--- src/rtl/alu_arbiter.sv ---
// alu_arbiter: round-robin sharing of one 4-function ALU between two requesters.
// One op in flight: IDLE grants a request, EXEC drives the ALU for an
// op-dependent number of cycles, RESP holds the tagged result until consumed.
module alu_arbiter #(
    parameter int WIDTH    = 8,
    parameter int BASE_LAT = 1,
    parameter int MUL_LAT  = 3
) (
    input  logic               clk,
    input  logic               reset,
    input  logic               req0_valid,
    output logic               req0_ready,
    input  logic [1:0]         req0_op,
    input  logic [WIDTH-1:0]   req0_a,
    input  logic [WIDTH-1:0]   req0_b,
    input  logic               req1_valid,
    output logic               req1_ready,
    input  logic [1:0]         req1_op,
    input  logic [WIDTH-1:0]   req1_a,
    input  logic [WIDTH-1:0]   req1_b,
    output logic [3:0]         alu_control,
    output logic [WIDTH-1:0]   alu_a,
    output logic [WIDTH-1:0]   alu_b,
    input  logic [2*WIDTH-1:0] alu_result,
    output logic               rsp_valid,
    input  logic               rsp_ready,
    output logic               rsp_id,
    output logic [2*WIDTH-1:0] rsp_data
);

    typedef enum logic [1:0] {IDLE, EXEC, RESP} state_t;

    localparam int MAXL = (MUL_LAT > BASE_LAT) ? MUL_LAT : BASE_LAT;
    localparam int CW   = $clog2(MAXL + 1);
    localparam logic [1:0] OP_MUL = 2'd2;

    state_t            state;
    logic              ptr;      // requester favoured when both are valid
    logic [CW-1:0]     cnt;      // EXEC cycles remaining, including the current one
    logic              id_q;
    logic              grant1;
    logic              accept;
    logic [1:0]        op_sel;
    logic [WIDTH-1:0]  a_sel;
    logic [WIDTH-1:0]  b_sel;

    // Grant selection and payload mux; ready only for the winner, only in IDLE
    always_comb begin
        grant1     = req1_valid && (!req0_valid || ptr);
        req0_ready = (state == IDLE) && !reset && req0_valid && !grant1;
        req1_ready = (state == IDLE) && !reset && grant1;
        accept     = req0_ready || req1_ready;
        op_sel     = grant1 ? req1_op : req0_op;
        a_sel      = grant1 ? req1_a  : req0_a;
        b_sel      = grant1 ? req1_b  : req0_b;
    end

    // Sequencer: latch on accept, count down EXEC, hold the response until taken
    always_ff @(posedge clk or posedge reset) begin
        if (reset) begin
            state       <= IDLE;
            ptr         <= 1'b0;
            cnt         <= '0;
            id_q        <= 1'b0;
            alu_control <= 4'b0000;
            alu_a       <= '0;
            alu_b       <= '0;
            rsp_valid   <= 1'b0;
            rsp_id      <= 1'b0;
            rsp_data    <= '0;
        end else begin
            case (state)
                IDLE: begin
                    if (accept) begin
                        id_q        <= grant1;
                        alu_a       <= a_sel;
                        alu_b       <= b_sel;
                        alu_control <= 4'b0001 << op_sel;
                        cnt         <= (op_sel == OP_MUL) ? CW'(MUL_LAT) : CW'(BASE_LAT);
                        state       <= EXEC;
                    end
                end
                EXEC: begin
                    // alu_result is valid at the end of the final EXEC cycle
                    if (cnt == CW'(1)) begin
                        rsp_data    <= alu_result;
                        rsp_id      <= id_q;
                        rsp_valid   <= 1'b1;
                        alu_control <= 4'b0000;
                        state       <= RESP;
                    end
                    cnt <= cnt - 1'b1;
                end
                RESP: begin
                    if (rsp_ready) begin
                        rsp_valid <= 1'b0;
                        ptr       <= ~id_q;
                        state     <= IDLE;
                    end
                end
                default: state <= IDLE;
            endcase
        end
    end

endmodule

--- config.mk ---
export PLATFORM = ihp-sg13g2
export DESIGN_NAME = alu_arbiter
export DESIGN_NICKNAME = d
export VERILOG_FILES = /design/src/rtl/alu_arbiter.sv
export SDC_FILE = /design/constraint.sdc
export NUM_CORES = 1
export LEC_CHECK = 0
export BUFFER_PORTS_ARGS = -buffer_cell sg13g2_buf_2
export CORE_ASPECT_RATIO = 2
export CORE_MARGIN = 30
export CORE_UTILIZATION = 25
export DETAILED_ROUTE_END_ITERATION = 6
export SLEW_MARGIN = 20
export SYNTH_ARGS = -nofsm -noshare
export SYNTH_HDL_FRONTEND = slang
export SYNTH_SLANG_ARGS = --single-unit
--- constraint.sdc ---
create_clock -name clk -period 3.3 [get_ports clk]
set_clock_uncertainty 0.1 [all_clocks]
set_input_delay 0.165 -clock clk [delete_from_list [all_inputs] [get_ports clk]]
set_output_delay 0.165 -clock clk [all_outputs]
set_load 0.01 [all_outputs]
Word level (Yosys, flattened, before mapping)
Index checks and enable logic that the tools add are counted.

word-level totals
  bits of input ports = 57
  register bits after elaboration = 44
  output and inout bits = 40
  word-level logic and storage cells = 56

cells by class
  bitwise gates (word level) = 1
  equality and inequality tests = 7
  shifts and indexed selects = 1
  add/subtract/negate cells = 1
  reductions and logical operators = 20
  muxes and demuxes = 16

operators with widths
  operator                                                                count
  8-bit 2-to-1 mux                                                        2
  2-bit 2-to-1 mux                                                        6
  3-bit AND reduction                                                     3
  4-bit 2-to-1 mux                                                        2
  4-bit case mux with 2 select lines                                      1
  2-bit AND reduction                                                     4
  2-bit != test (second input constant)                                   3
  2-bit case mux with 3 select lines                                      1
  1-bit logical AND                                                       5
  2-bit by 1-bit equality test with 1-bit output (second input constant)  2
  2-bit equality test (second input constant)                             2
  2-bit case mux with 2 select lines                                      1
  2-bit nonzero test                                                      2
  1-bit by 2-bit left shift with 4-bit output (first input constant)      1
  1-bit logical NOT                                                       3
  2-bit logical NOT                                                       1
  1-bit logical OR                                                        2
  1-bit 2-to-1 mux                                                        2
  1-bit case mux with 2 select lines                                      1
  2-bit by 1-bit subtractor with 2-bit output (second input constant)     1
  1-bit NOT                                                               1

Longest topological paths before layout
Gate-level depths: netlist of run 1.

  depth in word-level cells = 8
  gate-level depth with buffers = 6

Worst setup path before layout of run 1
OpenSTA, ideal clock, no wires.

  path type = in2reg
  start point = input reset
  end point = register cnt[0]
  required time = 3.083 ns
  data arrival time = 1.186 ns
  slack = 1.897 ns
  stages = 4
  setup time = 0.117 ns
  cell sequence = inv_1 a21oi_1 nor3_1 a21o_1

between the ends
  cells in the longest elaborated chain, start to end = 7
  elaborated cells between the ends (all ways) = 8

RTL lines
  item                                    line    source
  start: declaration                      10      input logic reset,
  1-bit logical NOT (no source line) *    --
  1-bit logical AND *                     50, 51
  1-bit logical AND (2 in series)         50      req0_ready = (state == IDLE) && !reset && req0_valid && !grant1;
  1-bit logical OR *                      52      accept = req0_ready || req1_ready;
  2-bit != test (no source line) *        --
  2-bit AND reduction (no source line) *  --
  end signal: assignment                  79      cnt <= (op_sel == OP_MUL) ? CW'(MUL_LAT) : CW'(BASE_LAT);
  end signal: assignment                  92      cnt <= cnt - 1'b1;
  end: declaration                        39      logic [CW-1:0] cnt;

Every way passes the cells marked *; elsewhere a longest branch is shown, timed or not.
A chain may end at the register's enable or synchronous reset.

Worst setup path after layout of run 1
  start point = register ptr
  end point = register alu_b[2]

between the ends
  cells in the longest elaborated chain, start to end = 6
  elaborated cells between the ends (all ways) = 8

RTL lines
  item                                  line  source
  start: declaration                    38    logic ptr;
  start signal: assignment              97    ptr <= ~id_q;
  1-bit logical OR *                    49    grant1 = req1_valid && (!req0_valid || ptr);
  1-bit logical AND *                   49
  1-bit logical NOT                     50
  1-bit logical AND                     50
  1-bit logical OR                      52
  2-bit AND reduction (no source line)  --
  end signal: assignment                77    alu_b <= b_sel;
  end: declaration                      23    output logic [WIDTH-1:0] alu_b,

Marked as above.

==> results.py, run 1 <==
metrics = {
    "final_layout": {
        "syn2layout_area_growth_pct": 25.7,
        "layout_commonest_cell": "buf_2",
        "diodes": 0,
        "fin_nets": 329,
        "mostFrequentLayoutCells": "buf_2, mux2_1, dfrbpq_1",
        "fin_util": 0.318,
        "drive_above_1_share": 0.401,
        "instances_no_fill": 274,
    },
    "placed_design": {
        "dp.cells": 261,
        "dp_hpwl_mm": 7.88,
        "port_buffers": 96,
        "gp_congestion": 0.598,
    },
    "critical_path": {
        "r2r_setup_slack_ns": 1.86,
        "cp-end-kind": "register",
        "r2r_cells": 6,
        "critPathBufInv": 2,
        "worstPathRequired_ns": 3.25,
        "worstPathCellList": "nand2b_1 > nand2_2 > buf_1 > buf_1 > mux2_1 > mux2_1",
        "cpPeakStageDelay_ns": 0.24,
        "cpMaxStageDelayCell": "buf_1",
        "crit_path_max_fanout": 8,
        "critPathTopFamily": "buffers and inverters",
        "regToRegStartpoint": "ptr",
        "crit_arrival_ns": 1.39,
        "cp_num_cells": 6,
        "worstSetupPathType": "reg2reg",
        "start_kind": "register",
        "r2r-end": "alu_b[2]",
    },
    "yosys": {
        "yosysSeqAreaShare": 0.564,
        "synth_area_leaders": "dfrbpq_1, mux2_1, buf_16",
        "synthCells": 158,
        "syn_avg_cell_area_sq_um": 24.2,
        "syn_nets": 215,
        "syn_area_sq_um": 3820,
        "synth-seq-cells": 44,
        "synth_ff_type": "dfrbpq_1",
        "synth.distinct_cells": 25,
        "synth_warnings": 1,
        "synth_top_cell_area_share": 0.564,
        "synth_largest_area_cell": "dfrbpq_1",
    },
    "pwr": {
        "p_seq_frac": 0.552,
        "max-vdd-ir-drop_v": 0.00344,
        "p_comb_frac": 0.293,
        "p_int_uw": 1630,
        "netSwitchingFraction": 0.232,
        "p_total_uw": 2130,
        "p_per_area_nw_per_um2": 443,
        "p_switching_uw": 494,
        "leakage_uw": 0.673,
        "clkPwrFrac": 0.155,
    },
    "global_route": {
        "use_metal4": 0,
        "grt_use_total": 0.0357,
        "grt_first_pass_wirelength_mm": 13.0,
        "grt_max_degree": 9,
        "antenna_found_initial": 0,
        "use_metal3": 0.0830,
        "gr-total-overflow": 0,
        "grt.busiest_layer": "Metal3",
        "grt_pass1_vias": 1830,
        "metal2_usage": 0.0557,
    },
    "timing": {
        "finalSetupViolCount": 0,
        "fin_tns_setup_ns": 0,
        "post-route-min-period_ns": 1.44,
        "finalHoldViolations": 0,
        "slew_viol_final": 0,
        "relSlewSlack": 0.912,
        "fmax_mhz": 694,
        "rsz0062_at_grt": "no",
        "worstMarginPinSlew_ns": 0.222,
        "drv_fanout": 0,
        "finalCritPeriodShare": 0.437,
    },
    "routing": {
        "viasPerCell": 5.72,
        "wire_per_inst_microns": 33.3,
        "ant_nets": 0,
        "num_vias": 1567,
        "drt-total-wl_mm": 9.11,
        "firstDrtPassIters": 4,
        "drt_iter0_markers": 42,
        "metal2Wirelength_mm": 2.88,
        "wl_metal4_microns": 72,
        "metal3WireLength_mm": 6.16,
        "drc": 0,
    },
    "cts": {
        "cts_tree": "done",
        "path_clk_slew_ns": 0.03,
        "clk_latency_ns": 0.17,
        "postCtsHoldBufs": 0,
        "cts.sinks": 44,
        "root_buffer": "buf_8",
        "cts_resized": 0,
        "clk_path_buf_depth": 2,
        "htreeDepth": 3,
        "cts_setup_buffers": 0,
        "cts_buffers": 9,
    },
    "run_status": {
        "outcome": "complete, no violations",
    },
    "floorplan": {
        "rows": 46,
        "tapCellCount": 0,
        "die_w_microns": 147,
        "ios": 97,
        "die_h_microns": 235,
        "start_util": 0.253,
        "coreArea_sq_um": 15100,
        "dieArea_sq_um": 34600,
    },
    "hold_path": {
        "hold_class": "in2reg",
        "whs_path_depth": 2,
        "holdPathEnd": "rsp_data[10]",
        "min-delay-start": "alu_result[10]",
    },
    "flow_run": {
        "maxCapViolations": 0,
    },
}
[how the worst max path moves through the flow]
stage | start | to | slack, ns
finish | ptr | alu_b[2] | 1.86
global placement | req0_valid | alu_a[2] | 1.90
CTS | ptr | alu_b[2] | 1.85
detailed placement | req1_valid | alu_b[5] | 1.85
floorplan | reset | cnt[0] | 1.90
global route | ptr | alu_b[2] | 1.76
[registers in the layout, indices dropped and copies added, names as in the netlist]
register     flops
rsp_id           1
rsp_valid        1
ptr              1
state            2
alu_control      4
alu_b            8
alu_a            8
rsp_data        16
id_q             1
cnt              2
[power groups by stage]
stage	logic [uW]	registers (uW)	clock network [uW]
after floorplan	371	1210	0
after global placement	626	1180	0
after detailed placement	639	1180	0
after CTS	637	1180	338
after global routing	679	1200	356
final	624	1170	329
[metrics by stage]
stage,area [sq um],hold WS (ns),worst slack (ns)
floorplan,3820,0.169,1.90
global placement,4570,0.195,1.90
detailed placement,4570,0.196,1.85
CTS,4800,0.0824,1.85
global route,4800,0.0779,1.76
finish,4800,0.0913,1.86
[worst reg2reg max path: cells and delay by family, from the launching register on]
kind / cells / stage delay [ns]
flip-flops: 1 / 0.20
buffers and inverters: 2 / 0.44
multiplexers: 2 / 0.33
AND/OR/NAND/NOR: 2 / 0.25
[cells by family (layout without fill, tap and decap cells)]
| group | Yosys count | in the layout | synth area share |
|---|---|---|---|
| AND/OR/NAND/NOR | 31 | 31 | 0.0769 |
| AO/OA/AOI/OAI | 20 | 20 | 0.0508 |
| buffers and inverters | 12 | 128 | 0.0660 |
| multiplexers | 51 | 51 | 0.242 |
| flip-flops | 44 | 44 | 0.564 |
[layer usage]
| layer | vias up | part of all wire |
|---|---|---|
| Metal5 | - | 0.00044 |
| Metal2 | 724 | 0.32 |
| Metal4 | 4 | 0.0079 |
| Metal1 | 819 | - |
| Metal3 | 20 | 0.68 |
[cell usage after synthesis (2+ instances only)]
cell type and count:
mux2_1 51, dfrbpq_1 44, o21ai_1 12, nand2b_1 6
nand2_1 5, nor2b_1 5, a21oi_1 4, inv_1 4
a21o_1 3, buf_16 3, buf_8 3, nand2_2 2
nor2_1 2, nor2b_2 2, or2_1 2
[cell type report]
class / instances / area, sq um
clock buffers: 9 / 212
fillers: 1002 / 10300
inverters: 4 / 21.8
repair buffers: 111 / 980
multi-input cells: 102 / 1410
flip-flops and latches: 44 / 2160
clock inverters: 4 / 21.8
No activity file was read; power rests on OpenSTA's default activity.
==> inputs of run 2 (changes only) <==
==> constraint.sdc (replaced) <==
create_clock -name clk -period 1.3 [get_ports clk]
set_clock_uncertainty 0.1 [all_clocks]
set_input_delay 0.065 -clock clk [delete_from_list [all_inputs] [get_ports clk]]
set_output_delay 0.065 -clock clk [all_outputs]
set_load 0.01 [all_outputs]
==> results.py, run 2 (same netlist as run 1, synthesis figures left out) <==
metrics = {
    "routing": {
        "drt_iter0_markers": 63,
        "firstDrtPassIters": 4,
        "viasPerCell": 5.38,
        "drt-total-wl_mm": 9.59,
        "ant_nets": 0,
        "drc": 0,
        "num_vias": 1575,
        "wire_per_inst_microns": 32.7,
    },
    "pwr": {
        "max-vdd-ir-drop_v": 0.00559,
        "p_per_area_nw_per_um2": 1060,
        "leakage_uw": 0.661,
    },
    "cts": {
        "cts_resized": 0,
        "cts_buffers": 9,
        "cts_tree": "done",
        "clk_path_buf_depth": 2,
        "cts.sinks": 44,
        "path_clk_slew_ns": 0.03,
        "clk_latency_ns": 0.18,
        "htreeDepth": 3,
        "root_buffer": "buf_8",
    },
    "placed_design": {
        "dp_hpwl_mm": 7.89,
        "dpl_worst_slack_ns": 0.197,
        "dpl_cell_area_sq_um": 4620,
        "port_buffers": 96,
        "gp_congestion": 0.611,
        "dp.cells": 263,
    },
    "global_route": {
        "grt_first_pass_wirelength_mm": 13.8,
        "grt_pass1_vias": 1831,
        "grt_max_degree": 9,
        "antenna_found_initial": 0,
        "grt_use_total": 0.0388,
        "gr-total-overflow": 0,
    },
    "hold_path": {
        "hold_class": "in2reg",
    },
    "final_layout": {
        "fin_util": 0.340,
        "drive_above_1_share": 0.392,
        "largest_reg_flops": 16,
        "layout_commonest_cell": "buf_2",
        "fin_nets": 348,
        "fillers": 966,
        "mostFrequentLayoutCells": "buf_2, mux2_1, dfrbpq_1",
        "top_register": "rsp_data",
        "diodes": 0,
        "reg.largest.list": "rsp_data: 16 flops, alu_a: 8 flops, alu_b: 8 flops",
        "final_area_sq_um": 5130,
        "instances_no_fill": 293,
        "syn2layout_area_growth_pct": 34.4,
    },
    "timing": {
        "finalCritPeriodShare": 0.874,
        "fin_tns_setup_ns": 0,
        "slew_viol_final": 0,
        "layout_setup_ws_ns": 0.164,
        "worstMarginPinSlew_ns": 0.217,
        "rsz0062_at_grt": "no",
        "drv_fanout": 0,
        "finalHoldViolations": 0,
        "post-route-min-period_ns": 1.14,
        "finalSetupViolCount": 0,
        "fmax_mhz": 880,
        "relSlewSlack": 0.913,
    },
    "floorplan": {
        "ios": 97,
        "tapCellCount": 0,
        "dieArea_sq_um": 34600,
        "start_util": 0.253,
        "die_h_microns": 235,
        "rows": 46,
        "die_w_microns": 147,
        "coreArea_sq_um": 15100,
    },
    "flow_run": {
        "maxCapViolations": 0,
    },
    "critical_path": {
        "crit_arrival_ns": 0.97,
        "worstPathRequired_ns": 1.13,
        "start_kind": "register",
        "worstSetupPathType": "reg2out",
        "cp-end-kind": "output port",
        "crit_path_max_fanout": 8,
    },
    "run_status": {
        "outcome": "complete, no violations",
    },
}
[run 2: cell count changes in the layout (fill, tap and decap cells not counted), sizes merged]
cell / delta
buf: +2
dlygate4sd3: +17
[run 2: stage by stage]
| step | hold slack (ns) | power [uW] |
|---|---|---|
| 3_5_place_dp | 0.156 | 4620 |
| 3_3_place_gp | 0.156 | 4590 |
| 5_1_grt | 0.0519 | 5740 |
| 2_1_floorplan | 0.0824 | 4010 |
| 4_1_cts | 0.0496 | 5520 |
| 6_report | 0.0502 | 5470 |
[run 2: power breakdown]
| part | internal (uW) | total (uW) | switching [uW] |
|---|---|---|---|
| clock | 517 | 851 | 334 |
| combinational | 929 | 1620 | 690 |
| sequential | 2750 | 3000 | 250 |
[run 2: path summary, 6_finish.rpt]
path / end / from / slack (ns) / depth (start not counted)
worst min-delay path: alu_control[0] / req1_op[1] / 0.05 / 4
max in group asynchronous: rsp_data[12] / reset / 0.66 / 4
worst min register to register: ptr / ptr / 0.20 / 2
min in group asynchronous: rsp_valid / reset / 0.07 / 2
worst max register to register: alu_b[0] / state[1] / 0.19 / 4
worst max-delay path: req1_ready / ptr / 0.16 / 5
[run 2: area by class of cell]
class	instances	area, sq um	area share
repair buffers	130	1310	0.255
flip-flops and latches	44	2160	0.420
clock inverters	4	21.8	0.00424
clock buffers	9	212	0.0413
inverters	4	23.6	0.00459
multi-input cells	102	1410	0.275
[run 2: what timing repair did]
item / 4_1_cts / 5_1_grt
setup buffers: 0 / 0
hold buffers: 17 / 0
endpoints found under the hold margin: 17 / 0
[run 2: routing by layer]
| metal | GRT usage | routed length (microns) | up-vias |
|---|---|---|---|
| Metal1 | - | - | 863 |
| Metal2 | 0.0704 | 3630 | 702 |
| Metal3 | 0.0825 | 5890 | 10 |
| Metal4 | 0 | 70 | 0 |
| Metal5 | 0 | 0 | - |
[run 2: critical path, stage by stage, from the launching register on]
cell      delay, ns
dfrbpq_1       0.19
nand2b_1       0.09
nand2_2        0.18
buf_8          0.14
nor2b_1        0.08
buf_2          0.11
==> inputs of run 3 (changes only) <==
--- a/config.mk
+++ b/config.mk
@@ -8,7 +8,7 @@
 export BUFFER_PORTS_ARGS = -buffer_cell sg13g2_buf_2
 export CORE_ASPECT_RATIO = 2
 export CORE_MARGIN = 30
-export CORE_UTILIZATION = 25
+export CORE_UTILIZATION = 35
 export DETAILED_ROUTE_END_ITERATION = 6
 export SLEW_MARGIN = 20
 export SYNTH_ARGS = -nofsm -noshare
==> results.py, run 3 (same netlist as run 1, synthesis figures left out) <==
metrics = {
    "run_status": {
        "outcome": "complete, no violations",
    },
    "critical_path": {
        "worstPathRequired_ns": 1.25,
        "worstSetupPathType": "reg2reg",
        "start_kind": "register",
        "worstPathCellList": "nor3_2 > nand2_2 > buf_1 > mux2_1",
        "crit_arrival_ns": 1.13,
        "crit_path_max_fanout": 8,
        "critPathLaunch": "state[1]",
        "cpMaxStageDelayCell": "dfrbpq_1",
        "cpPeakStageDelay_ns": 0.23,
        "regToRegStartpoint": "state[1]",
        "cp-end-kind": "register",
    },
    "timing": {
        "fmax_mhz": 851,
        "finalCritPeriodShare": 0.904,
        "finalSetupViolCount": 0,
        "slew_viol_final": 0,
        "worstMarginPinSlew_ns": 0.230,
        "rsz0062_at_grt": "no",
        "post-route-min-period_ns": 1.18,
        "fin_tns_setup_ns": 0,
        "drv_fanout": 0,
        "finalHoldViolations": 0,
        "layout_setup_ws_ns": 0.124,
        "relSlewSlack": 0.908,
    },
    "routing": {
        "drt-total-wl_mm": 9.07,
        "drt_iter0_markers": 39,
        "ant_nets": 0,
        "num_vias": 1609,
        "viasPerCell": 5.53,
        "drc": 0,
        "firstDrtPassIters": 4,
        "wire_per_inst_microns": 31.2,
    },
    "cts": {
        "cts_setup_buffers": 0,
        "root_buffer": "buf_8",
        "clk_path_buf_depth": 2,
        "cts_buffers": 9,
        "cts_tree": "done",
        "cts.sinks": 44,
        "clk_latency_ns": 0.17,
        "htreeDepth": 3,
        "path_clk_slew_ns": 0.03,
    },
    "flow_run": {
        "maxCapViolations": 0,
    },
    "hold_path": {
        "min-delay-start": "req1_op[1]",
        "hold_class": "in2reg",
    },
    "pwr": {
        "p_total_uw": 5410,
        "max-vdd-ir-drop_v": 0.00813,
        "leakage_uw": 0.398,
        "p_per_area_nw_per_um2": 1060,
    },
    "final_layout": {
        "diodes": 0,
        "final_area_sq_um": 5110,
        "mostFrequentLayoutCells": "buf_2, mux2_1, dfrbpq_1",
        "reg.largest.list": "rsp_data: 16 flops, alu_a: 8 flops, alu_b: 8 flops",
        "syn2layout_area_growth_pct": 33.8,
        "fin_util": 0.472,
        "fillers": 628,
        "layout_commonest_cell": "buf_2",
        "top_register": "rsp_data",
        "largest_reg_flops": 16,
        "drive_above_1_share": 0.405,
        "fin_nets": 346,
    },
    "placed_design": {
        "dp_hpwl_mm": 7.58,
        "port_buffers": 96,
        "dpl_cell_area_sq_um": 4600,
        "dpl_worst_slack_ns": 0.116,
        "gp_congestion": 0.597,
    },
    "floorplan": {
        "tapCellCount": 0,
        "die_h_microns": 208,
        "dieArea_sq_um": 27800,
        "die_w_microns": 134,
        "ios": 97,
        "rows": 39,
        "start_util": 0.353,
        "coreArea_sq_um": 10800,
    },
    "global_route": {
        "gr-total-overflow": 0,
        "grt_pass1_vias": 1871,
        "antenna_found_initial": 0,
        "grt_max_degree": 9,
        "grt_first_pass_wirelength_mm": 13.3,
        "grt_use_total": 0.0456,
    },
}
run 3: cell count changes in the layout (fill, tap and decap cells not counted):
cell,delta
buf_1,-5
buf_2,+2
buf_4,+3
buf_8,-2
run 3: final cells by class:
type / count / area [sq um] / share of cell area
repair buffers: 128 / 1290 / 0.252
clock buffers: 9 / 212 / 0.0415
clock inverters: 4 / 21.8 / 0.00426
multi-input cells: 102 / 1410 / 0.276
inverters: 4 / 23.6 / 0.00461
flip-flops and latches: 44 / 2160 / 0.422
run 3: where the power goes:
part           switching (uW)  internal, uW
clock network             329           517
registers                 227          2750
logic                     672           920
run 3: metrics by stage:
| stage | instances | hold slack (ns) |
|---|---|---|
| floorplan | 158 | 0.0824 |
| finish | 291 | 0.0588 |
| global route | 291 | 0.0646 |
| CTS | 291 | 0.0509 |
| global placement | 261 | 0.154 |
| detailed placement | 261 | 0.154 |
run 3: worst max-delay path, delay by kind of cell (launching register included):
family	cells	cell delay [ns]
buf+inv	1	0.23
flops	1	0.23
simple gates	2	0.33
mux	1	0.18
run 3: path summary, 6_finish.rpt:
path	cells past startpoint	end	slack, ns
min in group asynchronous	3	alu_b[0]	0.17
max	4	alu_b[6]	0.12
min reg2reg	2	alu_control[3]	0.20
max reg2reg	4	alu_b[6]	0.12
max in group asynchronous	4	rsp_data[3]	0.64
min	4	alu_control[0]	0.06
run 3: timing repair:
| item | 4_1_cts | 5_1_grt |
|---|---|---|
| gates resized for setup | 0 | 0 |
| hold buffers | 17 | 0 |
| hold endpoints to repair | 17 | 0 |
run 3: layer usage:
| metal | wire, microns | GRT usage | up-vias | part of all wire |
|---|---|---|---|---|
| Metal1 | - | - | 858 | - |
| Metal4 | 36 | 0 | 0 | 0.0040 |
| Metal2 | 3770 | 0.0892 | 744 | 0.42 |
| Metal5 | 0 | 0 | - | 0 |
| Metal3 | 5260 | 0.0920 | 7 | 0.58 |
